This design was run with modified .lib files in place of the original ASAP7 PDK's. Gate delays, capacitances and power were changed (see the excerpt below), so these are not the results of the original ASAP7. The PDK's .lef, .gds and wire RC files are unchanged.

File: src/rtl/pci_pkg.sv
// Shared types and constants for the PCI bus arbiter.
package pci_pkg;

  typedef enum logic [1:0] {
    TURN  = 2'd0,
    PARK  = 2'd1,
    GRANT = 2'd2,
    BUSY  = 2'd3
  } arb_state_t;

  localparam logic ASSERTED   = 1'b0;
  localparam logic DEASSERTED = 1'b1;

  function automatic int ow_of(input int n);
    return (n > 1) ? $clog2(n) : 1;
  endfunction

endpackage

File: src/rtl/pci_rr_pick.sv
// Round-robin priority search: first asserted (low) Req starting at the pointer.
module pci_rr_pick
  import pci_pkg::*;
#(
  parameter  int N_MASTERS = 4,
  localparam int OW        = ow_of(N_MASTERS)
) (
  input  logic [N_MASTERS-1:0] i_req_n,
  input  logic [OW-1:0]        i_ptr,
  output logic [OW-1:0]        o_winner,
  output logic                 o_any_req
);

  logic        w_found;
  int unsigned w_idx;

  always_comb begin
    w_found  = 1'b0;
    w_idx    = 0;
    o_winner = '0;
    for (int unsigned k = 0; k < N_MASTERS; k++) begin
      w_idx = 32'(i_ptr) + k;
      if (w_idx >= N_MASTERS) w_idx = w_idx - N_MASTERS;
      if (!w_found && i_req_n[w_idx] == ASSERTED) begin
        w_found  = 1'b1;
        o_winner = OW'(w_idx);
      end
    end
    o_any_req = w_found;
  end

endmodule

File: src/rtl/pci_bus_arbiter.sv
// Central round-robin arbiter for the shared PCI bus: turnaround, parking,
// and revocation of unused grants.
module pci_bus_arbiter
  import pci_pkg::*;
#(
  parameter  int N_MASTERS   = 4,
  parameter  int PARK_MASTER = 0,
  parameter  int GNT_TIMEOUT = 16,
  localparam int OW          = ow_of(N_MASTERS)
) (
  input  logic                 Clock,
  input  logic                 RST,
  input  logic [N_MASTERS-1:0] Req,
  input  logic                 Frame,
  input  logic                 Irdy,
  output logic [N_MASTERS-1:0] Gnt,
  output logic [OW-1:0]        Owner,
  output logic                 BusIdle,
  output logic                 GntTimeout
);

  localparam int              CW        = $clog2(GNT_TIMEOUT) + 1;
  localparam logic [OW-1:0]   PARK_IDX  = OW'(PARK_MASTER);
  localparam logic [OW-1:0]   LAST_IDX  = OW'(N_MASTERS - 1);
  localparam logic [CW-1:0]   CNT_LIMIT = CW'(GNT_TIMEOUT - 1);

  arb_state_t           r_state, w_state_nxt;
  logic [OW-1:0]        r_owner, w_owner_nxt;
  logic [OW-1:0]        r_rr_ptr, w_rr_nxt;
  logic [CW-1:0]        r_cnt, w_cnt_nxt;
  logic [N_MASTERS-1:0] r_gnt, w_gnt_nxt;
  logic                 r_timeout, w_timeout_nxt;
  logic                 r_bus_idle;

  logic [OW-1:0]        w_winner;
  logic                 w_any_req;
  logic                 w_other_req;
  logic [OW-1:0]        w_owner_inc;

  pci_rr_pick #(
    .N_MASTERS(N_MASTERS)
  ) u_pick (
    .i_req_n  (Req),
    .i_ptr    (r_rr_ptr),
    .o_winner (w_winner),
    .o_any_req(w_any_req)
  );

  always_comb begin
    w_other_req = 1'b0;
    for (int unsigned k = 0; k < N_MASTERS; k++) begin
      if (k != PARK_MASTER && Req[k] == ASSERTED) w_other_req = 1'b1;
    end
  end

  assign w_owner_inc = (r_owner == LAST_IDX) ? '0 : r_owner + 1'b1;

  always_comb begin
    w_state_nxt   = r_state;
    w_owner_nxt   = r_owner;
    w_rr_nxt      = r_rr_ptr;
    w_cnt_nxt     = r_cnt;
    w_timeout_nxt = 1'b0;
    case (r_state)
      TURN: begin
        if (w_any_req) begin
          w_owner_nxt = w_winner;
          w_state_nxt = GRANT;
          w_cnt_nxt   = '0;
        end else begin
          w_owner_nxt = PARK_IDX;
          w_state_nxt = PARK;
        end
      end
      PARK: begin
        if (Frame == ASSERTED)  w_state_nxt = BUSY;
        else if (w_other_req)   w_state_nxt = TURN;
      end
      GRANT: begin
        w_cnt_nxt = (r_cnt == '1) ? r_cnt : r_cnt + 1'b1;
        // Frame wins over withdrawal and timeout in the same cycle.
        if (Frame == ASSERTED) begin
          w_state_nxt = BUSY;
          w_rr_nxt    = w_owner_inc;
        end else if (Req[r_owner] == DEASSERTED) begin
          w_state_nxt = TURN;
        end else if (r_cnt == CNT_LIMIT) begin
          w_state_nxt   = TURN;
          w_rr_nxt      = w_owner_inc;
          w_timeout_nxt = 1'b1;
        end
      end
      BUSY: begin
        if (Frame == DEASSERTED && Irdy == DEASSERTED) w_state_nxt = TURN;
      end
      default: w_state_nxt = TURN;
    endcase
  end

  // Gnt is registered from the next state so it lines up with the state it reflects.
  always_comb begin
    w_gnt_nxt = '1;
    case (w_state_nxt)
      PARK:        w_gnt_nxt[PARK_IDX]    = ASSERTED;
      GRANT, BUSY: w_gnt_nxt[w_owner_nxt] = ASSERTED;
      default:     w_gnt_nxt = '1;
    endcase
  end

  always_ff @(posedge Clock or posedge RST) begin
    if (RST) begin
      r_state    <= TURN;
      r_owner    <= PARK_IDX;
      r_rr_ptr   <= '0;
      r_cnt      <= '0;
      r_gnt      <= '1;
      r_timeout  <= 1'b0;
      r_bus_idle <= 1'b1;
    end else begin
      r_state    <= w_state_nxt;
      r_owner    <= w_owner_nxt;
      r_rr_ptr   <= w_rr_nxt;
      r_cnt      <= w_cnt_nxt;
      r_gnt      <= w_gnt_nxt;
      r_timeout  <= w_timeout_nxt;
      r_bus_idle <= Frame & Irdy;
    end
  end

  assign Gnt        = r_gnt;
  assign Owner      = r_owner;
  assign BusIdle    = r_bus_idle;
  assign GntTimeout = r_timeout;

endmodule

File: config.mk
export PLATFORM = asap7
export DESIGN_NAME = pci_bus_arbiter
export DESIGN_NICKNAME = d
export VERILOG_FILES = /design/src/rtl/pci_pkg.sv /design/src/rtl/pci_rr_pick.sv /design/src/rtl/pci_bus_arbiter.sv
export SDC_FILE = /design/constraint.sdc
export NUM_CORES = 1
export LEC_CHECK = 0
export BUFFER_PORTS_ARGS = -buffer_cell BUFx2_ASAP7_75t_R
export CAP_MARGIN = 10
export CORE_ASPECT_RATIO = 0.6
export CORE_UTILIZATION = 57
export CORNER = WC
export DETAILED_ROUTE_END_ITERATION = 10
export PLACE_DENSITY_LB_ADDON = 0.08
export SLEW_MARGIN = 15
export SYNTH_ARGS = -nofsm -noshare
export SYNTH_HDL_FRONTEND = slang
export SYNTH_HIERARCHICAL = 1
export SYNTH_MINIMUM_KEEP_SIZE = 0
export SYNTH_SLANG_ARGS = --single-unit
export WC_NLDM_LIB_FILES = /design/modified/asap7sc7p5t_AO_RVT_SS_nldm_211120.lib /design/modified/asap7sc7p5t_INVBUF_RVT_SS_nldm_220122.lib /design/modified/asap7sc7p5t_OA_RVT_SS_nldm_211120.lib /design/modified/asap7sc7p5t_SIMPLE_RVT_SS_nldm_211120.lib /design/modified/asap7sc7p5t_SEQ_RVT_SS_nldm_220123.lib
File: constraint.sdc
# times in ps, capacitances in fF
create_clock -name Clock -period 470 [get_ports Clock]
set_input_delay 47 -clock Clock [delete_from_list [all_inputs] [get_ports Clock]]
set_output_delay 47 -clock Clock [all_outputs]
set_load 1 [all_outputs]
File: asap7_excerpts/config.mk
# From asap7/config.mk (excerpt)
# The design's config.mk overrides what is set with ?=.
export DONT_USE_CELLS          = *x1p*_ASAP7* *xp*_ASAP7*
export DONT_USE_CELLS          += SDF* ICG*
export IO_PLACER_H             ?= M4
export IO_PLACER_V             ?= M5
export MIN_ROUTING_LAYER       ?= M2
export MIN_CLK_ROUTING_LAYER   ?= M4
export MAX_ROUTING_LAYER       ?= M7
File: asap7_excerpts/tech.lef
# From asap7/lef/asap7_tech_1x_201209.lef (excerpt)
LAYER M1
  TYPE ROUTING ;
  DIRECTION VERTICAL ;
  PITCH 0.036 ;
  WIDTH 0.018 ;
END M1
LAYER M2
  TYPE ROUTING ;
  DIRECTION HORIZONTAL ;
  WIDTH 0.018 ;
  PITCH 0.045 0.036 ;
END M2
LAYER M3
  TYPE ROUTING ;
  DIRECTION VERTICAL ;
  PITCH 0.036 ;
  WIDTH 0.018 ;
END M3
LAYER M4
  TYPE ROUTING ;
  DIRECTION HORIZONTAL ;
  PITCH 0.048 ;
  WIDTH 0.024 ;
END M4
LAYER M5
  TYPE ROUTING ;
  DIRECTION VERTICAL ;
  PITCH 0.048 ;
  WIDTH 0.024 ;
END M5
LAYER M6
  TYPE ROUTING ;
  DIRECTION HORIZONTAL ;
  PITCH 0.064 ;
  WIDTH 0.032 ;
END M6
LAYER M7
  TYPE ROUTING ;
  DIRECTION VERTICAL ;
  PITCH 0.064 ;
  WIDTH 0.032 ;
  TYPE ROUTING ;
  DIRECTION VERTICAL ;
END M7
# From asap7/lef/asap7sc7p5t_28_R_1x_220121a.lef (excerpt)
SITE asap7sc7p5t
  CLASS CORE ;
  SIZE 0.054 BY 0.270 ;
END asap7sc7p5t
File: asap7_excerpts/setRC.tcl
# From asap7/setRC.tcl (excerpt)
# kohm/um and fF/um, for estimates until the routed wires are extracted.
set_layer_rc -layer M2 -resistance 4.62311E-02 -capacitance 1.84542E-01
set_layer_rc -layer M3 -resistance 3.63251E-02 -capacitance 1.53955E-01
set_layer_rc -layer M4 -resistance 2.03083E-02 -capacitance 1.89434E-01
set_layer_rc -layer M5 -resistance 1.93005E-02 -capacitance 1.71593E-01
set_layer_rc -layer M6 -resistance 1.18619E-02 -capacitance 1.76146E-01
set_layer_rc -layer M7 -resistance 1.25311E-02 -capacitance 1.47030E-01
set_wire_rc -signal -resistance 3.23151E-02 -capacitance 1.73323E-01
set_wire_rc -clock -resistance 5.13971E-02 -capacitance 1.44549E-01
File: asap7_excerpts/modified/cells.lib
/* Modified .lib (not the original ASAP7 values) */
/* An excerpt, not the whole library; the values are the modified ones that the flow read. It holds,
   for a selection of cell families, the type with the most total area after synthesis. It also
   covers part of the worst setup path after synthesis. Delay tables are given for some arcs of that
   path, cut to the rows and columns near its slews and loads. Of an arc's conditions, only those
   that set its delay on the path are kept. The other tables are samples, cut to their first index
   points. Units and nominal conditions, the same in each file, are given once. Everything else is
   left out. */
/* /design/modified/asap7sc7p5t_AO_RVT_SS_nldm_211120.lib (modified) */
library (asap7sc7p5t_AO_RVT_SS_nldm_211120) {
  delay_model : table_lookup;
  capacitive_load_unit (1,ff);
  leakage_power_unit : "1pW";
  time_unit : "1ps";
  voltage_unit : "1V";
  nom_voltage : 0.63;
  lu_table_template (delay_template_7x7_x1) {
    variable_1 : input_net_transition;
    variable_2 : total_output_net_capacitance;
  }
  cell (AOI21x1_ASAP7_75t_R) {
    area : 0.11664;
    leakage_power () {
      value : 3255.79;
    }
    pin (Y) {
      direction : output;
      function : "(!A1 * !B) + (!A2 * !B)";
      max_capacitance : 23.04;
      timing () {
        related_pin : "A2";
        timing_sense : negative_unate;
        timing_type : combinational;
        cell_rise (delay_template_7x7_x1) {
          index_1 ("5, 10");
          index_2 ("0.36, 0.72");
          values ( \
            "10.384, 12.3155", \
            "11.5432, 13.491" \
          );
        }
      }
    }
    pin (A1) {
      direction : input;
      capacitance : 1.15298;
      rise_capacitance : 1.14331;
      fall_capacitance : 1.15298;
    }
    pin (A2) {
      direction : input;
      capacitance : 0.991594;
      rise_capacitance : 0.991594;
      fall_capacitance : 0.989075;
    }
    pin (B) {
      direction : input;
      capacitance : 1.19431;
      rise_capacitance : 1.19431;
      fall_capacitance : 1.19195;
    }
  }
}
/* /design/modified/asap7sc7p5t_INVBUF_RVT_SS_nldm_220122.lib (modified) */
library (asap7sc7p5t_INVBUF_RVT_SS_nldm_211120) {
  lu_table_template (delay_template_7x7_x1) {
    variable_1 : input_net_transition;
    variable_2 : total_output_net_capacitance;
  }
  power_lut_template (power_template_7x7_x1) {
    variable_1 : input_transition_time;
    variable_2 : total_output_net_capacitance;
  }
  cell (BUFx6f_ASAP7_75t_R) {
    area : 0.1458;
    leakage_power () {
      value : 11824.6;
    }
    pin (Y) {
      direction : output;
      function : "A";
      max_capacitance : 184.32;
      timing () {
        related_pin : "A";
        timing_sense : positive_unate;
        timing_type : combinational;
        cell_fall (delay_template_7x7_x1) {
          index_1 ("20, 40");
          index_2 ("2.88, 5.76");
          values ( \
            "26.7916, 29.939", \
            "33.1906, 36.3595" \
          );
        }
      }
    }
    pin (A) {
      direction : input;
      capacitance : 0.928969;
      rise_capacitance : 0.928969;
      fall_capacitance : 0.927957;
    }
  }
  cell (INVx1_ASAP7_75t_R) {
    area : 0.04374;
    leakage_power () {
      value : 848.59;
    }
    pin (Y) {
      direction : output;
      function : "!A";
      max_capacitance : 46.08;
      internal_power () {
        related_pin : "A";
        rise_power (power_template_7x7_x1) {
          index_1 ("5, 10");
          index_2 ("0.72, 1.44, 2.88");
          values ( \
            "0.123683, 0.125592, 0.12695", \
            "0.120148, 0.122869, 0.124469" \
          );
        }
      }
    }
    pin (A) {
      direction : input;
      capacitance : 0.526677;
      rise_capacitance : 0.526677;
      fall_capacitance : 0.526082;
    }
  }
  cell (INVx3_ASAP7_75t_R) {
    area : 0.0729;
    pin (Y) {
      direction : output;
      function : "!A";
      max_capacitance : 92.16;
      timing () {
        related_pin : "A";
        timing_sense : negative_unate;
        timing_type : combinational;
        cell_fall (delay_template_7x7_x1) {
          index_1 ("40, 80");
          index_2 ("1.44, 2.88");
          values ( \
            "17.8044, 23.2258", \
            "23.791, 31.2865" \
          );
        }
      }
    }
    pin (A) {
      direction : input;
      capacitance : 1.49437;
      rise_capacitance : 1.49437;
      fall_capacitance : 1.49222;
    }
  }
}
/* /design/modified/asap7sc7p5t_OA_RVT_SS_nldm_211120.lib (modified) */
library (asap7sc7p5t_OA_RVT_SS_nldm_211120) {
  lu_table_template (delay_template_7x7_x1) {
    variable_1 : input_net_transition;
    variable_2 : total_output_net_capacitance;
  }
  power_lut_template (power_template_7x7_x1) {
    variable_1 : input_transition_time;
    variable_2 : total_output_net_capacitance;
  }
  cell (OA211x2_ASAP7_75t_R) {
    area : 0.11664;
    pin (Y) {
      direction : output;
      function : "(A1 * B * C) + (A2 * B * C)";
      max_capacitance : 92.16;
      timing () {
        related_pin : "C";
        timing_sense : positive_unate;
        timing_type : combinational;
        when : "(A1 * A2 * B)";
        cell_fall (delay_template_7x7_x1) {
          index_1 ("10, 20, 40");
          index_2 ("1.44, 2.88");
          values ( \
            "72.8182, 80.8588", \
            "77.1274, 85.1813", \
            "86.6286, 94.6373" \
          );
        }
      }
    }
    pin (A1) {
      direction : input;
      capacitance : 0.443468;
      rise_capacitance : 0.441053;
      fall_capacitance : 0.443468;
    }
    pin (A2) {
      direction : input;
      capacitance : 0.471775;
      rise_capacitance : 0.471775;
      fall_capacitance : 0.471334;
    }
    pin (B) {
      direction : input;
      capacitance : 0.357643;
      rise_capacitance : 0.357643;
      fall_capacitance : 0.352736;
    }
    pin (C) {
      direction : input;
      capacitance : 0.367653;
      rise_capacitance : 0.367653;
      fall_capacitance : 0.360904;
    }
  }
  cell (OA21x2_ASAP7_75t_R) {
    area : 0.10206;
    leakage_power () {
      value : 4242.66;
    }
    pin (Y) {
      direction : output;
      function : "(A1 * B) + (A2 * B)";
      max_capacitance : 92.16;
      internal_power () {
        related_pin : "B";
        when : "(!A1 * A2)";
        rise_power (power_template_7x7_x1) {
          index_1 ("5, 10");
          index_2 ("1.44, 2.88");
          values ( \
            "0.174821, 0.1825", \
            "0.172375, 0.179784" \
          );
        }
      }
    }
    pin (A1) {
      direction : input;
      capacitance : 0.502745;
      rise_capacitance : 0.498164;
      fall_capacitance : 0.502745;
    }
    pin (A2) {
      direction : input;
      capacitance : 0.532066;
      rise_capacitance : 0.532066;
      fall_capacitance : 0.531302;
    }
    pin (B) {
      direction : input;
      capacitance : 0.520976;
      rise_capacitance : 0.520976;
      fall_capacitance : 0.515036;
    }
  }
}
/* /design/modified/asap7sc7p5t_SIMPLE_RVT_SS_nldm_211120.lib (modified) */
library (asap7sc7p5t_SIMPLE_RVT_SS_nldm_211120) {
  lu_table_template (delay_template_7x7_x1) {
    variable_1 : input_net_transition;
    variable_2 : total_output_net_capacitance;
  }
  cell (AND2x2_ASAP7_75t_R) {
    area : 0.08748;
    leakage_power () {
      value : 2710.15;
    }
    pin (Y) {
      direction : output;
      function : "(A * B)";
      max_capacitance : 92.16;
      timing () {
        related_pin : "A";
        timing_sense : positive_unate;
        timing_type : combinational;
        cell_rise (delay_template_7x7_x1) {
          index_1 ("5, 10, 20");
          index_2 ("1.44, 2.88, 5.76");
          values ( \
            "27.765, 33.3322, 43.1376", \
            "29.1641, 34.7286, 44.5409", \
            "31.7345, 37.2816, 47.0909" \
          );
        }
      }
    }
    pin (A) {
      direction : input;
      capacitance : 0.384847;
      rise_capacitance : 0.384847;
      fall_capacitance : 0.375952;
    }
    pin (B) {
      direction : input;
      capacitance : 0.421734;
      rise_capacitance : 0.421304;
      fall_capacitance : 0.421734;
    }
  }
  cell (NAND2x1_ASAP7_75t_R) {
    area : 0.08748;
    leakage_power () {
      value : 1907.21;
    }
    pin (Y) {
      direction : output;
      function : "(!A) + (!B)";
      max_capacitance : 46.08;
      timing () {
        related_pin : "A";
        timing_sense : negative_unate;
        timing_type : combinational;
        cell_rise (delay_template_7x7_x1) {
          index_1 ("5, 10, 20");
          index_2 ("0.72, 1.44");
          values ( \
            "14.7943, 19.4853", \
            "16.4193, 21.1507", \
            "19.9158, 24.6184" \
          );
        }
      }
    }
    pin (A) {
      direction : input;
      capacitance : 1.03589;
      rise_capacitance : 1.03589;
      fall_capacitance : 0.99951;
    }
    pin (B) {
      direction : input;
      capacitance : 1.03538;
      rise_capacitance : 1.03527;
      fall_capacitance : 1.03538;
    }
  }
  cell (NOR2x1_ASAP7_75t_R) {
    area : 0.08748;
    leakage_power () {
      value : 1866.49;
    }
    pin (Y) {
      direction : output;
      function : "(!A * !B)";
      max_capacitance : 46.08;
      timing () {
        related_pin : "A";
        timing_sense : negative_unate;
        timing_type : combinational;
        cell_rise (delay_template_7x7_x1) {
          index_1 ("5, 10, 20");
          index_2 ("0.72, 1.44");
          values ( \
            "13.5264, 18.037", \
            "15.1095, 19.6536", \
            "17.8501, 22.4281" \
          );
        }
      }
    }
    pin (A) {
      direction : input;
      capacitance : 0.846185;
      rise_capacitance : 0.821783;
      fall_capacitance : 0.846185;
    }
    pin (B) {
      direction : input;
      capacitance : 0.860089;
      rise_capacitance : 0.860089;
      fall_capacitance : 0.858538;
    }
  }
  cell (OR3x1_ASAP7_75t_R) {
    area : 0.08748;
    pin (Y) {
      direction : output;
      function : "(A) + (B) + (C)";
      max_capacitance : 46.08;
      timing () {
        related_pin : "B";
        timing_sense : positive_unate;
        timing_type : combinational;
        cell_fall (delay_template_7x7_x1) {
          index_1 ("20, 40");
          index_2 ("0.72, 1.44, 2.88");
          values ( \
            "42.426, 47.5596, 55.9561", \
            "46.4738, 51.621, 59.9817" \
          );
        }
      }
    }
    pin (A) {
      direction : input;
      capacitance : 0.538195;
      rise_capacitance : 0.538195;
      fall_capacitance : 0.53747;
    }
    pin (B) {
      direction : input;
      capacitance : 0.500685;
      rise_capacitance : 0.494223;
      fall_capacitance : 0.500685;
    }
    pin (C) {
      direction : input;
      capacitance : 0.501196;
      rise_capacitance : 0.49244;
      fall_capacitance : 0.501196;
    }
  }
  cell (OR4x1_ASAP7_75t_R) {
    area : 0.10206;
    leakage_power () {
      value : 1229.21;
    }
    pin (Y) {
      direction : output;
      function : "(A) + (B) + (C) + (D)";
      max_capacitance : 46.08;
    }
    pin (A) {
      direction : input;
      capacitance : 0.542908;
      rise_capacitance : 0.542908;
      fall_capacitance : 0.540147;
    }
    pin (B) {
      direction : input;
      capacitance : 0.499682;
      rise_capacitance : 0.493411;
      fall_capacitance : 0.499682;
    }
    pin (C) {
      direction : input;
      capacitance : 0.495736;
      rise_capacitance : 0.487988;
      fall_capacitance : 0.495736;
    }
    pin (D) {
      direction : input;
      capacitance : 0.514447;
      rise_capacitance : 0.504985;
      fall_capacitance : 0.514447;
    }
  }
  cell (TIEHIx1_ASAP7_75t_R) {
    area : 0.04374;
    leakage_power () {
      value : 2.44889;
    }
    pin (H) {
      direction : output;
      function : "1";
    }
  }
  cell (XNOR2x2_ASAP7_75t_R) {
    area : 0.16038;
    leakage_power () {
      value : 6822.32;
    }
    pin (Y) {
      direction : output;
      function : "(A * B) + (!A * !B)";
      max_capacitance : 92.16;
      timing () {
        related_pin : "A";
        timing_sense : positive_unate;
        timing_type : combinational;
        when : "B";
        cell_rise (delay_template_7x7_x1) {
          index_1 ("5, 10");
          index_2 ("1.44, 2.88, 5.76");
          values ( \
            "26.7475, 31.6838, 40.2128", \
            "27.8575, 32.7955, 41.3254" \
          );
        }
      }
    }
    pin (A) {
      direction : input;
      capacitance : 1.01948;
      rise_capacitance : 1.01856;
      fall_capacitance : 1.01948;
    }
    pin (B) {
      direction : input;
      capacitance : 0.970434;
      rise_capacitance : 0.970434;
      fall_capacitance : 0.874222;
    }
  }
}
/* /design/modified/asap7sc7p5t_SEQ_RVT_SS_nldm_220123.lib (modified) */
library (asap7sc7p5t_SEQ_RVT_SS_nldm_220123) {
  lu_table_template (delay_template_7x7) {
    variable_1 : input_net_transition;
    variable_2 : total_output_net_capacitance;
  }
  power_lut_template (passive_power_template_7x1) {
    variable_1 : input_transition_time;
  }
  cell (DFFASRHQNx1_ASAP7_75t_R) {
    area : 0.37908;
    leakage_power () {
      value : 6687.33;
    }
    pin (QN) {
      direction : output;
      function : "IQN";
      max_capacitance : 46.08;
      timing () {
        related_pin : "CLK";
        timing_sense : non_unate;
        timing_type : rising_edge;
        cell_fall (delay_template_7x7) {
          index_1 ("5, 10");
          index_2 ("1.44, 2.88");
          values ( \
            "62.7889, 72.7258", \
            "64.0861, 74.025" \
          );
        }
      }
    }
    pin (CLK) {
      direction : input;
      capacitance : 0.425302;
      rise_capacitance : 0.425302;
      fall_capacitance : 0.424728;
      internal_power () {
        when : "(!D * !RESETN * !SETN * !QN)";
        rise_power (passive_power_template_7x1) {
          index_1 ("5, 10, 20");
          values ( \
            "0.165569, 0.164343, 0.162401" \
          );
        }
      }
    }
    pin (D) {
      direction : input;
      capacitance : 0.517255;
      rise_capacitance : 0.517255;
      fall_capacitance : 0.511259;
    }
    pin (RESETN) {
      direction : input;
      capacitance : 0.689944;
      rise_capacitance : 0.689944;
      fall_capacitance : 0.687045;
    }
    pin (SETN) {
      direction : input;
      capacitance : 1.00588;
      rise_capacitance : 1.00588;
      fall_capacitance : 1.00538;
    }
    ff (IQN,IQNN) {
      clear : "!SETN";
      clocked_on : "CLK";
      next_state : "!D";
      preset : "!RESETN";
    }
  }
}
(results with the modified .lib)
# The excerpt's cells in the synthesized netlist
synth_cells_by_type:
  columns: ["lib_cell", "count", "total_area_um2"]
  rows:
  - ["DFFASRHQNx1", 17, 6.444]
  - ["INVx1", 21, 0.919]
  - ["OA21x2", 7, 0.714]
  - ["AOI21x1", 6, 0.700]
  - ["OA211x2", 6, 0.700]
  - ["NAND2x1", 7, 0.612]
  - ["BUFx6f", 4, 0.583]
  - ["OR4x1", 5, 0.510]
  - ["NOR2x1", 5, 0.437]
  - ["OR3x1", 5, 0.437]
  - ["AND2x2", 4, 0.350]
  - ["XNOR2x2", 1, 0.160]
  - ["INVx3", 1, 0.073]
  - ["TIEHIx1", 1, 0.044]
  - ["types not in the excerpt (16)", 29, 3.193]
  - ["total", 119, 15.878]

# Worst setup path after synthesis, arc by arc
# No wires, ideal clock.
synth_path_start:
  path_kind: "reg-to-reg"
  launch_clk_at_ps: 0.0
synth_path_arcs:
  columns: ["lib_cell", "arc", "edge_in_out", "input_slew_ps", "fanout", "load_fF", "arc_delay_ps", "out_arrival_ps"]
  rows:
  - ["DFFASRHQNx1", "CLK->QN", "rise->fall", 0.0, 2, 1.68, 63.1, 63.1]
  - ["INVx1", "A->Y", "fall->rise", 33.2, 4, 3.88, 48.5, 111.6]
  - ["INVx3", "A->Y", "rise->fall", 72.8, 3, 2.12, 26.1, 137.7]
  - ["OR3x1", "B->Y", "fall->fall", 28.0, 1, 0.36, 41.5, 179.2]
  - ["OA211x2", "C->Y", "fall->fall", 14.3, 1, 0.93, 71.8, 251.0]
  - ["BUFx6f", "A->Y", "fall->fall", 28.0, 1, 0.99, 27.3, 278.3]
  - ["AOI21x1", "A2->Y", "fall->rise", 8.8, 1, 0.59, 12.5, 290.8]
  - ["AO21x1", "B->Y", "rise->rise", 22.3, 4, 2.54, 31.4, 322.2]
  - ["INVx1", "A->Y", "rise->fall", 35.5, 2, 1.01, 22.6, 344.8]
  - ["OR4x1", "C->Y", "fall->fall", 23.0, 1, 0.51, 53.4, 398.2]
synth_capture:
  t_arrival_ps: 398.2
  t_required_ps: 460.5
  slack_ps: 62.4

(results with the modified .lib)
==> out/metrics.cfg <==
[sta]
finalWorstPathRequiredPeriod_ps=408.5
timing.final.hold_violations=0
worst_clock_skew_ps=5.061
setup_viol=0
fmaxAchievable_mhz=2448
report.final.slew_viol_count=0
min_period_over_period=0.8691
grt_setup_unrepaired=no
worst_hold_slack_ps=19.59
worst_rel_slew_slack=0.4888
worst_margin_pin_slew_ps=163.6
setup-tns-final_ps=0

[floorplanning]
dieWidth_um=8.813
ioPinCount=16
placementRows=14
die_area_um2=53.65
initial_utilization=0.6223
floorplan.core_area_um2=25.52
floorplan.die.height_um=6.088

[place]
routability_cong=0.4964
port_buffers=15
placedInstanceArea_um2=17.76
place_hpwl_um=206.4
post-place-cells=172

[power_and_ir_drop]
ir_worst_vdd_mv=1.822
share_comb_of_total_power=0.528
pwr-share-clk=0.113
power.share.sequential=0.359
power.density_nw_per_um2=9118
p_sw_w=0.00006579
power.static_leakage_nw=254.3
power_switching_share=0.3997
cellInternalPower_w=0.00009854

[yosys]
synth-seq-area-share=0.4059
yosys.area_share.simple=0.2084
average_size_of_a_mapped_cell_um2=0.1334
synthesized_cell_area_um2=15.88
yosysWarningCount=33
synth-xor-area-share=0.01010
yosys.cell_types.count=30
synth.ff_latch_count=17
synthCells=119
synth_adder_area_share=0
synth_compound_area_frac=0.2498
synth_comb_area_leader=compound AO/OA/AOI/OAI gates

[route]
routed_wl_um=256
detail_route.iter0.violations=20
route.layer.m2.wl_um=115
m3WireLength_um=105
m4RoutedLength_um=30
routed_wire_length_per_instance_um=1.455
remaining_drc_errors=0
drtAntennaViolNets=0
detail_route.vias_per_cell=6.233
dr.pass1.iters=2
detailroute.via_count=1097

[clock_network]
ctsLongestPathBuffers=2
clkTransAtPathRegs_ps=45
htree_levels=1
cts.sinks=17
tritoncts=done
ctsHoldBuffers=0
cts_resized=0
post_cts.repair.setup_buffers=0
cts_root_buf=BUFx2_ASAP7_75t_R
clk-insertion-delay-late_ps=61
cts-buffers-inserted=3

[setup_path]
critical_path_required_ps=527
cp-startpoint=r_rr_ptr[1]
critPathCaptureType=flop
r2r_slack_ps=62
reg2reg_from=r_rr_ptr[1]
r2r_end=Gnt[2]
worstPathMaxFanout=4
cp-endpoint=Gnt[2]
setup_cp_type=flop to flop
arrival_ps=465
reg2reg_depth=8
crit_path_start_kind=flop

[cells_and_area]
antenna_cells_inserted=0
layout_commonest_cell=INVx1_ASAP7_75t_R
finalNonFillerCells=176
final_design_area_no_fill_um2=18.05
final_cell_mix=21 x INVx1_ASAP7_75t_R, 18 x BUFx2_ASAP7_75t_R, 17 x DFFASRHQNx1_ASAP7_75t_R, 17 x TIEHIx1_ASAP7_75t_R
areaGrowthSynthToFinish_pct=13.68
nets=157
post_route_cells_drive_above_1_share=0.3108

[global_routing]
grt_start_max_net_pins=11
m3_track_demand_over_resource=0.1095
top_usage_layer=M2
grt_util_all_layers=0.06368
grt.m2_usage=0.1596
gr-total-overflow=0
grt_pass1_vias=970
grt_use_m4=0.02984
grt_pass1_wl_um=427

[outcome]
status=complete, no violations

[job]
timing.max_cap.violations=0

[worst_hold_path]
min-delay-path-class=input pin to flop

[power by group through the flow]
stage	clock network (W)	logic [W]	registers (W)
detailed placement	0	0.0000868	0.0000597
global placement	0	0.0000860	0.0000594
finish	0.0000186	0.0000868	0.0000591
floorplan	0	0.0000873	0.0000523
global route	0.0000197	0.0000916	0.0000607
CTS	0.0000190	0.0000869	0.0000591
[kinds of logic after synthesis]
family                    count (synthesis)
buffers and inverters                    31
xor gates and xnor gates                  1
DFF                                      17
and+or+nand+nor                          35
other                                     1
AOI/OAI and AO/OA                        34
[worst min path at each step]
| stage | startpoint | to | slack (ps) | cells after the start |
|---|---|---|---|---|
| after detailed placement | r_rr_ptr[0] | r_rr_ptr[0] | 60 | 1 |
| after CTS | Irdy | BusIdle | 19 | 2 |
| after global routing | Irdy | BusIdle | 17 | 2 |
| final | Irdy | BusIdle | 20 | 2 |
| after global placement | r_rr_ptr[1] | r_rr_ptr[1] | 59 | 1 |
| after floorplan | r_rr_ptr[1] | r_rr_ptr[1] | 57 | 1 |
[critical path, cell delays in order, from the launching register on]
cell	delay [ps]
DFFASRHQNx1_ASAP7_75t_R	75
INVx1_ASAP7_75t_R	51
INVx3_ASAP7_75t_R	29
OR3x1_ASAP7_75t_R	43
OA211x2_ASAP7_75t_R	74
AOI21x1_ASAP7_75t_R	17
AO21x1_ASAP7_75t_R	34
INVx1_ASAP7_75t_R	26
OR4x1_ASAP7_75t_R	55
[sequential cells by signal, indices dropped and copies added (netlist names)]
| name | count |
|---|---|
| Gnt | 4 |
| GntTimeout | 1 |
| r_rr_ptr | 2 |
| r_cnt | 5 |
| r_state | 2 |
| BusIdle | 1 |
| Owner | 2 |
[metal layers]
metal,vias to the layer above,share of wire
M3,61,0.41
M4,8,0.12
M1,434,-
M5,0,0.020
M7,-,0
M6,0,0
M2,594,0.45
[layout make-up]
type                    instances  area [µm²]
fillers                       146       7.465
repair buffers                 16       1.181
clock buffers                   3      0.2187
multi-input cells              70       7.436
clock inverters                 1     0.07290
inverters                      24       1.137
tie cells                      17      0.7436
well taps                      28      0.8165
flip-flops and latches         17       6.444
[metrics by stage]
step | worst slack, ps | power, W | utilization
CTS | 63.69 | 0.0001650 | 0.7074
floorplan | 62.38 | 0.0001396 | -
global placement | 78.05 | 0.0001454 | 0.6960
finish | 61.51 | 0.0001646 | 0.7074
global route | 45.65 | 0.0001720 | 0.7074
detailed placement | 70.37 | 0.0001466 | 0.6960
[synth_stat cells]
library cell,n,area share
INVx1_ASAP7_75t_R,21,0.058
DFFASRHQNx1_ASAP7_75t_R,17,0.41
NAND2x1_ASAP7_75t_R,7,0.039
OA21x2_ASAP7_75t_R,7,0.045
AOI21x1_ASAP7_75t_R,6,0.044
OA211x2_ASAP7_75t_R,6,0.044
AO21x1_ASAP7_75t_R,5,0.028
NOR2x1_ASAP7_75t_R,5,0.028
OAI21x1_ASAP7_75t_R,5,0.037
OR3x1_ASAP7_75t_R,5,0.028
OR4x1_ASAP7_75t_R,5,0.032
AND2x2_ASAP7_75t_R,4,0.022
BUFx6f_ASAP7_75t_R,4,0.037
AND3x1_ASAP7_75t_R,3,0.017
BUFx2_ASAP7_75t_R,2,0.0092
OAI22x1_ASAP7_75t_R,2,0.018
OR2x2_ASAP7_75t_R,2,0.011
AND4x1_ASAP7_75t_R,1,0.0064
AO221x1_ASAP7_75t_R,1,0.0092
AOI211x1_ASAP7_75t_R,1,0.011
BUFx3_ASAP7_75t_R,1,0.0055
INVx2_ASAP7_75t_R,1,0.0037
INVx3_ASAP7_75t_R,1,0.0046
INVx4_ASAP7_75t_R,1,0.0055
NAND2x2_ASAP7_75t_R,1,0.0092
NAND3x1_ASAP7_75t_R,1,0.010
OA31x2_ASAP7_75t_R,1,0.014
OR4x2_ASAP7_75t_R,1,0.0073
TIEHIx1_ASAP7_75t_R,1,0.0028
XNOR2x2_ASAP7_75t_R,1,0.010
(Power assumes the default switching activity.)
